### config.mk
export PLATFORM = asap7
export DESIGN_NAME = aclk_core_flat
export DESIGN_NICKNAME = d
export VERILOG_FILES = /design/src/rtl/aclk_if.sv /design/src/rtl/aclk_core.sv /design/src/flat_wrapper.sv
export SDC_FILE = /design/constraint.sdc
export NUM_CORES = 1
export LEC_CHECK = 0
export ABC_AREA = 1
export BUFFER_PORTS_ARGS = -buffer_cell BUFx2_ASAP7_75t_R
export CELL_PAD_IN_SITES_DETAIL_PLACEMENT = 1
export CELL_PAD_IN_SITES_GLOBAL_PLACEMENT = 1
export CORE_ASPECT_RATIO = 1.1
export CORE_UTILIZATION = 46
export CORNER = BC
export DETAILED_ROUTE_END_ITERATION = 8
export GPL_ROUTABILITY_DRIVEN = 0
export PLACE_DENSITY_LB_ADDON = 0.15
export SLEW_MARGIN = 0
export SYNTH_ARGS = -nofsm -noshare
export SYNTH_HDL_FRONTEND = slang
export SYNTH_SLANG_ARGS = --single-unit
### constraint.sdc
# times in ps, capacitances in fF
create_clock -name clk -period 330 [get_ports clk]
set_input_delay 49.5 -clock clk [delete_from_list [all_inputs] [get_ports clk]]
set_output_delay 49.5 -clock clk [all_outputs]
set_load 2 [all_outputs]
### src/rtl/aclk_if.sv
// Digit-level bus of the alarm clock core: BCD load digits and controls in, BCD time and Alarm out.
interface aclk_if;
    logic [1:0] H_in1;
    logic [3:0] H_in0;
    logic [3:0] M_in1;
    logic [3:0] M_in0;
    logic       LD_time;
    logic       LD_alarm;
    logic       STOP_al;
    logic       AL_ON;
    logic       Alarm;
    logic [1:0] H_out1;
    logic [3:0] H_out0;
    logic [3:0] M_out1;
    logic [3:0] M_out0;
    logic [3:0] S_out1;
    logic [3:0] S_out0;

    modport master (
        output H_in1, H_in0, M_in1, M_in0, LD_time, LD_alarm, STOP_al, AL_ON,
        input  Alarm, H_out1, H_out0, M_out1, M_out0, S_out1, S_out0
    );

    modport slave (
        input  H_in1, H_in0, M_in1, M_in0, LD_time, LD_alarm, STOP_al, AL_ON,
        output Alarm, H_out1, H_out0, M_out1, M_out0, S_out1, S_out0
    );
endinterface

### src/rtl/aclk_core.sv
// 24-hour BCD alarm clock: 10-cycle tick prescaler, HH:MM:SS counter, loadable time and alarm,
// and a sticky Alarm flag raised when the count rolls into the alarm minute.
module aclk_core (
    input  logic  clk,
    input  logic  reset,
    aclk_if.slave bus
);
    logic [1:0] h1, al_h1, n_h1;
    logic [3:0] h0, m1, m0, s1, s0, tick;
    logic [3:0] al_h0, al_m1, al_m0;
    logic [3:0] n_h0, n_m1, n_m0, n_s1, n_s0;
    logic       alarm;
    logic       load_valid, advance, hit, time_load;

    always_comb begin
        load_valid = (bus.H_in0 <= 4'd9) && (bus.M_in1 <= 4'd5) && (bus.M_in0 <= 4'd9) &&
                     ((bus.H_in1 < 2'd2) || ((bus.H_in1 == 2'd2) && (bus.H_in0 <= 4'd3)));
        time_load  = bus.LD_time && load_valid;
        advance    = (tick == 4'd9);
    end

    // Next time value if a second elapses this cycle; carries ripple seconds -> minutes -> hours.
    always_comb begin
        n_h1 = h1;
        n_h0 = h0;
        n_m1 = m1;
        n_m0 = m0;
        n_s1 = s1;
        n_s0 = s0;
        if (advance) begin
            if (s0 != 4'd9) begin
                n_s0 = s0 + 4'd1;
            end else begin
                n_s0 = 4'd0;
                if (s1 != 4'd5) begin
                    n_s1 = s1 + 4'd1;
                end else begin
                    n_s1 = 4'd0;
                    if (m0 != 4'd9) begin
                        n_m0 = m0 + 4'd1;
                    end else begin
                        n_m0 = 4'd0;
                        if (m1 != 4'd5) begin
                            n_m1 = m1 + 4'd1;
                        end else begin
                            n_m1 = 4'd0;
                            if ((h1 == 2'd2) && (h0 == 4'd3)) begin
                                n_h1 = 2'd0;
                                n_h0 = 4'd0;
                            end else if (h0 == 4'd9) begin
                                n_h1 = h1 + 2'd1;
                                n_h0 = 4'd0;
                            end else begin
                                n_h0 = h0 + 4'd1;
                            end
                        end
                    end
                end
            end
        end
    end

    // The alarm only fires on the counted rollover into HH:MM:00, never on a load.
    always_comb begin
        hit = advance && (n_s1 == 4'd0) && (n_s0 == 4'd0) &&
              ({n_h1, n_h0, n_m1, n_m0} == {al_h1, al_h0, al_m1, al_m0});
    end

    always_ff @(posedge clk) begin
        if (reset) begin
            h1    <= 2'd0;
            h0    <= 4'd0;
            m1    <= 4'd0;
            m0    <= 4'd0;
            s1    <= 4'd0;
            s0    <= 4'd0;
            tick  <= 4'd0;
            al_h1 <= 2'd0;
            al_h0 <= 4'd0;
            al_m1 <= 4'd0;
            al_m0 <= 4'd0;
            alarm <= 1'b0;
        end else begin
            if (time_load) begin
                h1   <= bus.H_in1;
                h0   <= bus.H_in0;
                m1   <= bus.M_in1;
                m0   <= bus.M_in0;
                s1   <= 4'd0;
                s0   <= 4'd0;
                tick <= 4'd0;
            end else begin
                h1   <= n_h1;
                h0   <= n_h0;
                m1   <= n_m1;
                m0   <= n_m0;
                s1   <= n_s1;
                s0   <= n_s0;
                tick <= advance ? 4'd0 : tick + 4'd1;
            end

            if (bus.LD_alarm && load_valid) begin
                al_h1 <= bus.H_in1;
                al_h0 <= bus.H_in0;
                al_m1 <= bus.M_in1;
                al_m0 <= bus.M_in0;
            end

            if (bus.STOP_al || !bus.AL_ON) begin
                alarm <= 1'b0;
            end else if (!time_load && hit) begin
                alarm <= 1'b1;
            end
        end
    end

    assign bus.H_out1 = h1;
    assign bus.H_out0 = h0;
    assign bus.M_out1 = m1;
    assign bus.M_out0 = m0;
    assign bus.S_out1 = s1;
    assign bus.S_out0 = s0;
    assign bus.Alarm  = alarm;

endmodule

### src/flat_wrapper.sv
// flat-port wrapper written by rule: the top's interface ports become plain ports
module aclk_core_flat 
  (clk, reset, bus_H_in1, bus_H_in0, bus_M_in1, bus_M_in0, bus_LD_time, bus_LD_alarm, bus_STOP_al, bus_AL_ON, bus_Alarm, bus_H_out1, bus_H_out0, bus_M_out1, bus_M_out0, bus_S_out1, bus_S_out0);
  aclk_if bus_i ();
  input  logic clk;
  input  logic reset;
  input wire logic [$bits(bus_i.H_in1)-1:0] bus_H_in1;
  input wire logic [$bits(bus_i.H_in0)-1:0] bus_H_in0;
  input wire logic [$bits(bus_i.M_in1)-1:0] bus_M_in1;
  input wire logic [$bits(bus_i.M_in0)-1:0] bus_M_in0;
  input wire logic [$bits(bus_i.LD_time)-1:0] bus_LD_time;
  input wire logic [$bits(bus_i.LD_alarm)-1:0] bus_LD_alarm;
  input wire logic [$bits(bus_i.STOP_al)-1:0] bus_STOP_al;
  input wire logic [$bits(bus_i.AL_ON)-1:0] bus_AL_ON;
  output wire logic [$bits(bus_i.Alarm)-1:0] bus_Alarm;
  output wire logic [$bits(bus_i.H_out1)-1:0] bus_H_out1;
  output wire logic [$bits(bus_i.H_out0)-1:0] bus_H_out0;
  output wire logic [$bits(bus_i.M_out1)-1:0] bus_M_out1;
  output wire logic [$bits(bus_i.M_out0)-1:0] bus_M_out0;
  output wire logic [$bits(bus_i.S_out1)-1:0] bus_S_out1;
  output wire logic [$bits(bus_i.S_out0)-1:0] bus_S_out0;
  assign bus_i.H_in1 = bus_H_in1;
  assign bus_i.H_in0 = bus_H_in0;
  assign bus_i.M_in1 = bus_M_in1;
  assign bus_i.M_in0 = bus_M_in0;
  assign bus_i.LD_time = bus_LD_time;
  assign bus_i.LD_alarm = bus_LD_alarm;
  assign bus_i.STOP_al = bus_STOP_al;
  assign bus_i.AL_ON = bus_AL_ON;
  assign bus_Alarm = bus_i.Alarm;
  assign bus_H_out1 = bus_i.H_out1;
  assign bus_H_out0 = bus_i.H_out0;
  assign bus_M_out1 = bus_i.M_out1;
  assign bus_M_out0 = bus_i.M_out0;
  assign bus_S_out1 = bus_i.S_out1;
  assign bus_S_out0 = bus_i.S_out0;
  aclk_core u_core (.clk(clk), .reset(reset), .bus(bus_i));
endmodule
==> results.json, run 1 <==
{
  "drt-total-wl_um": 931,
  "io_buffers": 42,
  "wl_m2_um": 409,
  "worstPathArrival_ps": 310,
  "cts_tree": "done",
  "design_area_um2": 50.6,
  "dr.pass1.iters": 3,
  "dr_wl_m4_um": 56,
  "multi_input_area_um2": 29.6,
  "path_max_fanout": 8,
  "clock_path_buffers": 2,
  "grt_start_max_net_pins": 31,
  "crit_required_ps": 361,
  "finalSetupViolCount": 0,
  "ir_drop_uv": 1770,
  "powerDensity_nw_per_um2": 6960,
  "hold_violations": 0,
  "avgSynthCellArea_um2": 0.117,
  "worst-path-stages": 14,
  "seq_area_um2": 12.0,
  "cts_root_buf": "BUFx2",
  "routed_via_density": 6.30,
  "synth_nets": 409,
  "slowest_stage": "DFFHQNx1",
  "wire_per_inst_um": 1.84,
  "drv_slew": 0,
  "place_area_um2": 50.0,
  "stdcell_count": 507,
  "grt.overflow.total": 0,
  "clkLatencyLatePin_ps": 40,
  "grt_pass1_wl_um": 1520,
  "path_buf_inv": 2,
  "cp-start-kind": "flop",
  "leakage_nw": 31.3,
  "syn_area_um2": 45.4,
  "drtIter0Drc": 60,
  "m3_wirelength_um": 446,
  "synthToLayoutAreaGrowth_pct": 11.6,
  "crit_path_end_kind": "flop",
  "tns_ps": 0,
  "worstPathCellList": "INVx5, NAND2x2, NOR2x2, NAND2x2, NOR2x2, NAND2x2, NOR2x1, INVx1, AOI21x1, NOR2x1, NAND2x1, NOR2x1, NAND3x1, AOI21x1",
  "relSlewSlack_pct": 58.7,
  "via_count": 3195,
  "cts_sinks": 41,
  "die_w_um": 11.5,
  "hold_class": "in -> reg",
  "dp_cells": 499,
  "holdBufCountCts": 0,
  "ant_nets": 0,
  "critical-path-top-delay-family": "simple AND/OR/NAND/NOR gates",
  "nets": 450,
  "period_minus_slack_ps": 280,
  "crit_type": "reg -> reg",
  "synthCells": 389,
  "fmax_mhz": 3580,
  "rsz0062_at_grt": "false",
  "drive_above_1_share_pct": 28.8,
  "drc": 0,
  "post_cts.repair.setup_buffers": 0,
  "dp_hpwl_um": 771,
  "status": "complete, no violations",
  "ctsResizeCount": 0,
  "ys_seq_area_share_pct": 26.4,
  "die_area_um2": 142,
  "rr_worst_depth": 14,
  "diodes": 0,
  "whs_path_depth": 3,
  "fin_crit_sh_pct": 84.7,
  "cts_max_level": 2,
  "fin_hold_ws_ps": 25.1,
  "cts_buffers": 5,
  "setup_ws_ps": 50.5,
  "fill_cells": 711,
  "ios": 43,
  "grt_usage_pct": 8.35,
  "cap_violations": 0,
  "skew_ps": 4.39,
  "worst_pin_slew_ps": 132,
  "synth.distinct_cells": 26,
  "pre_cts_slack_ps": 53.7,
  "clkTransAtPathRegs_ps": 29,
  "core-area_um2": 96.4,
  "fp.dieH_um": 12.4,
  "yosysWarnings": 1,
  "ys_seq_elements": 41,
  "grt_pass1_vias": 3120,
  "cp_slowest_stage_delay_ps": 63,
  "start_util_pct": 47.1,
  "rows": 38
}
metrics by stage:
stage               power (mW)  util (%)
floorplan                0.252         -
global placement         0.265      51.9
detailed placement       0.266      51.9
CTS                      0.354      52.5
global route             0.362      52.5
finish                   0.352      52.5
tightest hold or removal path, delay by kind of cell:
family                 cells  cell delay [ps]
AOI/OAI and AO/OA          2               16
buffers and inverters      1               12
cell type report:
type	instances	area share, %
Inverter	60	5.70
Tap cell	76	4.38
Multi-Input combinational cell	276	58.4
Clock buffer	8	1.15
Timing Repair Buffer	46	6.74
Sequential cell	41	23.6
registers in the layout (all words and copies together), names as in the netlist:
register,flops
u_core.al_h0,4
u_core.al_h1,2
u_core.al_m0,4
u_core.al_m1,4
u_core.bus.Alarm,1
u_core.bus.H_out0,4
u_core.bus.H_out1,2
u_core.bus.M_out0,4
u_core.bus.M_out1,4
u_core.bus.S_out0,4
u_core.bus.S_out1,4
u_core.tick,4
synth_stat cells (all sizes together):
cell type,count,area (um2)
NOR3,11,1.76
INV,60,2.89
XNOR2,2,0.321
OA211,21,2.45
OR3,2,0.175
AND4,1,0.102
NAND3,18,2.89
AND2,6,0.525
AO21,7,0.612
AND3,11,0.962
XOR2,8,1.30
NAND2,73,6.56
AOI21,20,2.33
NOR2,66,6.24
DFFHQN,41,12.0
BUF,12,0.962
OAI21,18,2.10
OA21,12,1.22
layout by cell type (no fill, tap or decap), drive strengths merged:
| cell type | synthesis | layout |
|---|---|---|
| AND2 | 6 | 6 |
| AND3 | 11 | 11 |
| AND4 | 1 | 1 |
| AO21 | 7 | 7 |
| AOI21 | 20 | 20 |
| BUF | 12 | 54 |
| DFFHQN | 41 | 41 |
| INV | 60 | 60 |
| NAND2 | 73 | 73 |
| NAND3 | 18 | 18 |
| NOR2 | 66 | 66 |
| NOR3 | 11 | 11 |
| OA21 | 12 | 12 |
| OA211 | 21 | 21 |
| OAI21 | 18 | 18 |
| OR3 | 2 | 2 |
| XNOR2 | 2 | 2 |
| XOR2 | 8 | 8 |
report_power, final:
part	switching [mW]	internal (mW)	total, mW	leakage (nW)
Clock	0.0621	0.0321	0.0942	0.348
Sequential	0.00685	0.193	0.200	6.74
Combinational	0.0316	0.0264	0.0580	24.2
Total	0.101	0.252	0.352	31.3
final timing paths:
path | slack [ps] | end | start
worst min register to register | 39 | u_core.bus.Alarm$_SDFFE_PP0P_ | u_core.bus.Alarm$_SDFFE_PP0P_
worst max-delay path | 50 | u_core.bus.Alarm$_SDFFE_PP0P_ | u_core.bus.S_out0[0]$_SDFF_PP0_
worst max register to register | 50 | u_core.bus.Alarm$_SDFFE_PP0P_ | u_core.bus.S_out0[0]$_SDFF_PP0_
worst min-delay path | 25 | u_core.bus.H_out1[1]$_SDFF_PP0_ | reset
layer usage:
layer | track usage (%) | vias up | share of wire (%)
M1 | - | 1318 | -
M2 | 19.9 | 1726 | 44
M3 | 16.7 | 123 | 48
M4 | 2.19 | 28 | 6.0
M5 | 1.66 | 0 | 2.0
M6 | 0 | 0 | 0
M7 | 0 | - | 0
cell families after synthesis:
| logic type | after synthesis | share of synthesized area [%] |
|---|---|---|
| buf+inv | 72 | 8.49 |
| compound gates | 78 | 19.2 |
| simple gates | 188 | 42.4 |
| flops | 41 | 26.4 |
| xor+xnor | 10 | 3.57 |
Power figures use the tool's default switching activity.
==> inputs of run 2 (changes only) <==
- clock period: 330 -> 270 ps (I/O delays scaled with it)
==> run 2 against run 1 <==
Maximum frequency is 7.2% higher. Non-clock buffer count is 13 higher. Register-to-register slack worse by 41 ps. Hold slack worse by 12 ps. Sequential power is 22% higher. Final cell count is 2.6% higher. Critical path type unchanged. Largest cell class unchanged. Highest routed layer unchanged.
==> results.json, run 2 (synthesis results as in run 1) <==
{
  "finalSetupViolCount": 0,
  "wire_per_inst_um": 1.82,
  "cp-start-kind": "flop",
  "cp_slowest_stage_delay_ps": 58,
  "clkLatencyLatePin_ps": 41,
  "grt_pass1_wl_um": 1550,
  "drc": 0,
  "fmax_mhz": 3840,
  "slowest_stage": "DFFHQNx1",
  "fill_cells": 756,
  "fin_crit_sh_pct": 96.5,
  "critical-path-top-delay-family": "simple AND/OR/NAND/NOR gates",
  "holdBufCountCts": 0,
  "leakage_nw": 33.1,
  "total_power_mw": 0.437,
  "ios": 43,
  "cts_sinks": 41,
  "core-area_um2": 96.4,
  "crit_required_ps": 310,
  "drt-total-wl_um": 948,
  "skew_ps": 3.20,
  "nets": 463,
  "hold_violations": 0,
  "cap_violations": 0,
  "diodes": 0,
  "ir_drop_uv": 1930,
  "via_count": 3283,
  "io_buffers": 42,
  "wl_m2_um": 427,
  "final_cell_mix": "NAND2x1, NOR2x1, INVx1",
  "die_w_um": 11.5,
  "dp_hpwl_um": 780,
  "grt_usage_pct": 8.51,
  "start_util_pct": 47.1,
  "drive_above_1_share_pct": 31.1,
  "relSlewSlack_pct": 75.8,
  "path_buf_inv": 1,
  "cts_tree": "done",
  "die_area_um2": 142,
  "synthToLayoutAreaGrowth_pct": 14.2,
  "fp.dieH_um": 12.4,
  "top_layer": "M5",
  "dr_wl_m4_um": 47,
  "clock_path_buffers": 2,
  "powerDensity_nw_per_um2": 8440,
  "worst_pin_slew_ps": 77.5,
  "rows": 38,
  "worstPathCellList": "NAND2x2, NOR2x2, NAND2x2, BUFx3, NOR2x1, NAND2x1, XOR2x2, XOR2x2, NOR3x1, NAND3x1, AOI21x1",
  "ant_nets": 0,
  "cts_root_buf": "BUFx2",
  "path_max_fanout": 7,
  "crit-reg2reg-launch": "u_core.bus.S_out0[1]$_SDFF_PP0_",
  "reg2reg_slack_ps": 9,
  "crit_path_start": "u_core.bus.S_out0[1]$_SDFF_PP0_",
  "drv_slew": 0,
  "cts_buffers": 5,
  "grt_start_max_net_pins": 28,
  "crit_type": "reg -> reg",
  "hold_class": "in -> reg",
  "dr.pass1.iters": 3,
  "worstPathArrival_ps": 300,
  "routed_via_density": 6.31,
  "crit_path_end_kind": "flop",
  "final_common_cell": "NAND2x1",
  "status": "complete, no violations",
  "m3_wirelength_um": 446,
  "min_from": "bus_STOP_al",
  "period_minus_slack_ps": 261,
  "grt_pass1_vias": 3248,
  "cts_max_level": 2,
  "grt.overflow.total": 0,
  "clkTransAtPathRegs_ps": 29,
  "tns_ps": 0,
  "drtIter0Drc": 43,
  "rsz0062_at_grt": "false"
}
## run 2: changes by cell type in the layout (fill, tap and decap cells not counted), sizes merged
cell,previous run,this run
BUF,54,66
INV,60,61
## run 2: power breakdown
| group | total, mW | leakage [nW] | internal, mW | switching, mW |
|---|---|---|---|---|
| combinational | 0.0732 | 25.9 | 0.0336 | 0.0396 |
| clock | 0.120 | 0.397 | 0.0408 | 0.0795 |
| sequential | 0.244 | 6.78 | 0.236 | 0.00745 |
| total | 0.437 | 33.1 | 0.311 | 0.127 |
## run 2: stage by stage
step | instance area [um2] | hold slack, ps | setup slack, ps | utilization [%] | std cells
after floorplan | 45.4 | 35.1 | 11.2 | - | 389
after global routing | 51.8 | 10.8 | 0.146 | 53.7 | 520
after CTS | 51.8 | 11.9 | 10.3 | 53.7 | 520
after detailed placement | 51.2 | 37.2 | 7.44 | 53.1 | 512
final | 51.8 | 13.0 | 9.34 | 53.7 | 520
after global placement | 51.2 | 37.7 | 11.3 | 53.1 | 512
## run 2: worst min-delay path: cells and delay by family
kind            cells  cell delay [ps]
simple gates        1               11
buf+inv             1               10
compound gates      1                5
## run 2: path summary, 6_finish.rpt
check	to	cells past startpoint
worst max-delay path	u_core.bus.Alarm$_SDFFE_PP0P_	11
worst min-delay path	u_core.bus.Alarm$_SDFFE_PP0P_	3
worst max register to register	u_core.bus.Alarm$_SDFFE_PP0P_	11
worst min register to register	u_core.bus.Alarm$_SDFFE_PP0P_	1
## run 2: cell type report
class,instances,area [um2],area share (%)
multi-input combinational,276,29.6,57.1
sequential,41,12.0,23.1
timing repair buffer,59,4.55,8.78
inverter,60,2.89,5.57
tap,76,2.22,4.28
clock buffer,7,0.554,1.07
clock inverter,1,0.0729,0.141
## run 2: per-layer routing
metal  GRT usage [%]  vias up
M1                 -     1343
M2              20.1     1807
M3              17.0      107
M4              2.02       26
M5              2.07        0
M6                 0        0
M7                 0        -
## run 2: what timing repair did
action / in CTS / in global routing
endpoints found under the setup margin: 0 / 1
resized for setup: 0 / 1
setup buffers: 0 / 0
==> inputs of run 3 (changes only) <==
- CELL_PAD_IN_SITES_DETAIL_PLACEMENT: 1 -> 0
- CELL_PAD_IN_SITES_GLOBAL_PLACEMENT: 1 -> 2
- CORE_UTILIZATION: 46 -> 37
==> run 3 against run 2 <==
Maximum frequency grew 2.0%. Die area grew 20%. Clock skew shrank 0.69 ps. Flip-flop and latch count is the same. Sequential share of layout area shrank 0.15 points. Non-clock buffer count shrank 1. Critical endpoint unchanged. Highest routed layer unchanged.
==> results.json, run 3 (synthesis results as in run 1) <==
{
  "hold_violations": 0,
  "fin_hold_ws_ps": 13.4,
  "crit_top_cell": "NOR2x1",
  "cp-start-kind": "flop",
  "cts_root_buf": "BUFx4",
  "crit_path_end_kind": "flop",
  "die_w_um": 12.6,
  "finish.utilization_pct": 43.6,
  "synthToLayoutAreaGrowth_pct": 14.8,
  "cts_max_level": 2,
  "whs_path_depth": 3,
  "core-area_um2": 119,
  "drtIter0Drc": 64,
  "start_util_pct": 38.0,
  "cap_violations": 0,
  "drive_above_1_share_pct": 30.7,
  "diodes": 0,
  "clkLatencyLatePin_ps": 43,
  "worstPathArrival_ps": 290,
  "grt_start_max_net_pins": 31,
  "min_to": "u_core.bus.H_out1[1]$_SDFF_PP0_",
  "cts_tree": "done",
  "die_area_um2": 171,
  "drt-total-wl_um": 938,
  "grt.overflow.total": 0,
  "rr_endpoint": "u_core.bus.Alarm$_SDFFE_PP0P_",
  "skew_ps": 2.51,
  "wire_per_inst_um": 1.78,
  "grt_pass1_wl_um": 1480,
  "worst_pin_slew_ps": 126,
  "worstPathCellList": "INVx2, NOR2x1, NAND2x1, NOR2x1, NAND2x2, NOR2x1, INVx1, AOI21x1, NOR2x1, NAND2x1, NOR2x1, NAND3x1, AOI21x1",
  "rr_worst_depth": 13,
  "relSlewSlack_pct": 60.5,
  "crit_required_ps": 305,
  "status": "complete, no violations",
  "slowest_stage": "DFFHQNx1",
  "via_count": 3238,
  "dr.pass1.iters": 2,
  "critical-path-top-delay-family": "simple AND/OR/NAND/NOR gates",
  "path_max_fanout": 5,
  "reg2reg_slack_ps": 14,
  "final_common_cell": "NAND2x1",
  "routed_via_density": 6.14,
  "rows": 42,
  "final_cell_mix": "NAND2x1, NOR2x1, INVx1",
  "drv_slew": 0,
  "post_cts.repair.setup_buffers": 0,
  "period_minus_slack_ps": 256,
  "powerDensity_nw_per_um2": 8810,
  "ios": 43,
  "clock_path_buffers": 2,
  "clkTransAtPathRegs_ps": 20,
  "grt_usage_pct": 6.83,
  "cts_sinks": 41,
  "dp_hpwl_um": 770,
  "io_buffers": 42,
  "ctsResizeCount": 0,
  "finalSetupViolCount": 0,
  "path_buf_inv": 2,
  "fp.dieH_um": 13.6,
  "place_area_um2": 51.3,
  "fmax_mhz": 3910,
  "grt_pass1_vias": 3026,
  "min_from": "reset",
  "design_area_um2": 52.1,
  "hold_class": "in -> reg",
  "crit_type": "reg -> reg",
  "fin_crit_sh_pct": 94.6,
  "leakage_nw": 33.1,
  "nets": 462,
  "cp_slowest_stage_delay_ps": 56,
  "tns_ps": 0,
  "crit-reg2reg-launch": "u_core.bus.M_out0[2]$_SDFF_PP0_",
  "rsz0062_at_grt": "false",
  "holdBufCountCts": 0,
  "cts_buffers": 5,
  "ir_drop_uv": 3470,
  "drc": 0,
  "total_power_mw": 0.459,
  "ant_nets": 0
}
## run 3: cell type report
cell class,instances,area (um2)
clock inverter,1,0.0729
timing repair buffer,58,4.46
inverter,60,2.89
sequential,41,12.0
tap,84,2.45
clock buffer,7,0.700
multi-input combinational,276,29.6
fill,667,67.3
## run 3: report_power, final
| part | switching (mW) | leakage (nW) | internal [mW] |
|---|---|---|---|
| registers | 0.00731 | 6.74 | 0.236 |
| clock network | 0.0827 | 0.560 | 0.0602 |
| logic | 0.0391 | 25.8 | 0.0334 |
## run 3: worst max path at each step
stage / start / to / slack, ps / cells after the start
global placement: u_core.bus.S_out0[1]$_SDFF_PP0_ / u_core.bus.Alarm$_SDFFE_PP0P_ / 10 / 11
detailed placement: u_core.bus.S_out0[1]$_SDFF_PP0_ / u_core.bus.Alarm$_SDFFE_PP0P_ / 10 / 11
global route: u_core.bus.S_out0[1]$_SDFF_PP0_ / u_core.bus.Alarm$_SDFFE_PP0P_ / 3 / 11
finish: u_core.bus.M_out0[2]$_SDFF_PP0_ / u_core.bus.Alarm$_SDFFE_PP0P_ / 14 / 13
floorplan: u_core.bus.S_out1[2]$_SDFF_PP0_ / u_core.bus.Alarm$_SDFFE_PP0P_ / 11 / 13
CTS: u_core.bus.M_out0[2]$_SDFF_PP0_ / u_core.bus.Alarm$_SDFFE_PP0P_ / 15 / 13
## run 3: worst register-to-register path: stages, from the launching register on
cell	delay, ps
DFFHQNx1	56
INVx2	19
NOR2x1	15
NAND2x1	19
NOR2x1	25
NAND2x2	27
NOR2x1	20
INVx1	12
AOI21x1	9
NOR2x1	9
NAND2x1	8
NOR2x1	10
NAND3x1	9
AOI21x1	9
## run 3: per-layer routing
metal	vias up	wire length, um	part of all wire [%]	track usage, %
M2	1757	439	47	17.3
M6	0	0	0	0
M7	-	0	0	0
M4	28	59	6.3	1.76
M3	112	413	44	12.5
M5	0	25	2.7	1.80
M1	1341	-	-	-
## run 3: through the flow
step | worst slack, ps | instances
after global placement | 9.93 | 519
after CTS | 14.7 | 527
final | 14.5 | 527
after global routing | 2.88 | 527
after detailed placement | 10.1 | 519
after floorplan | 11.2 | 389
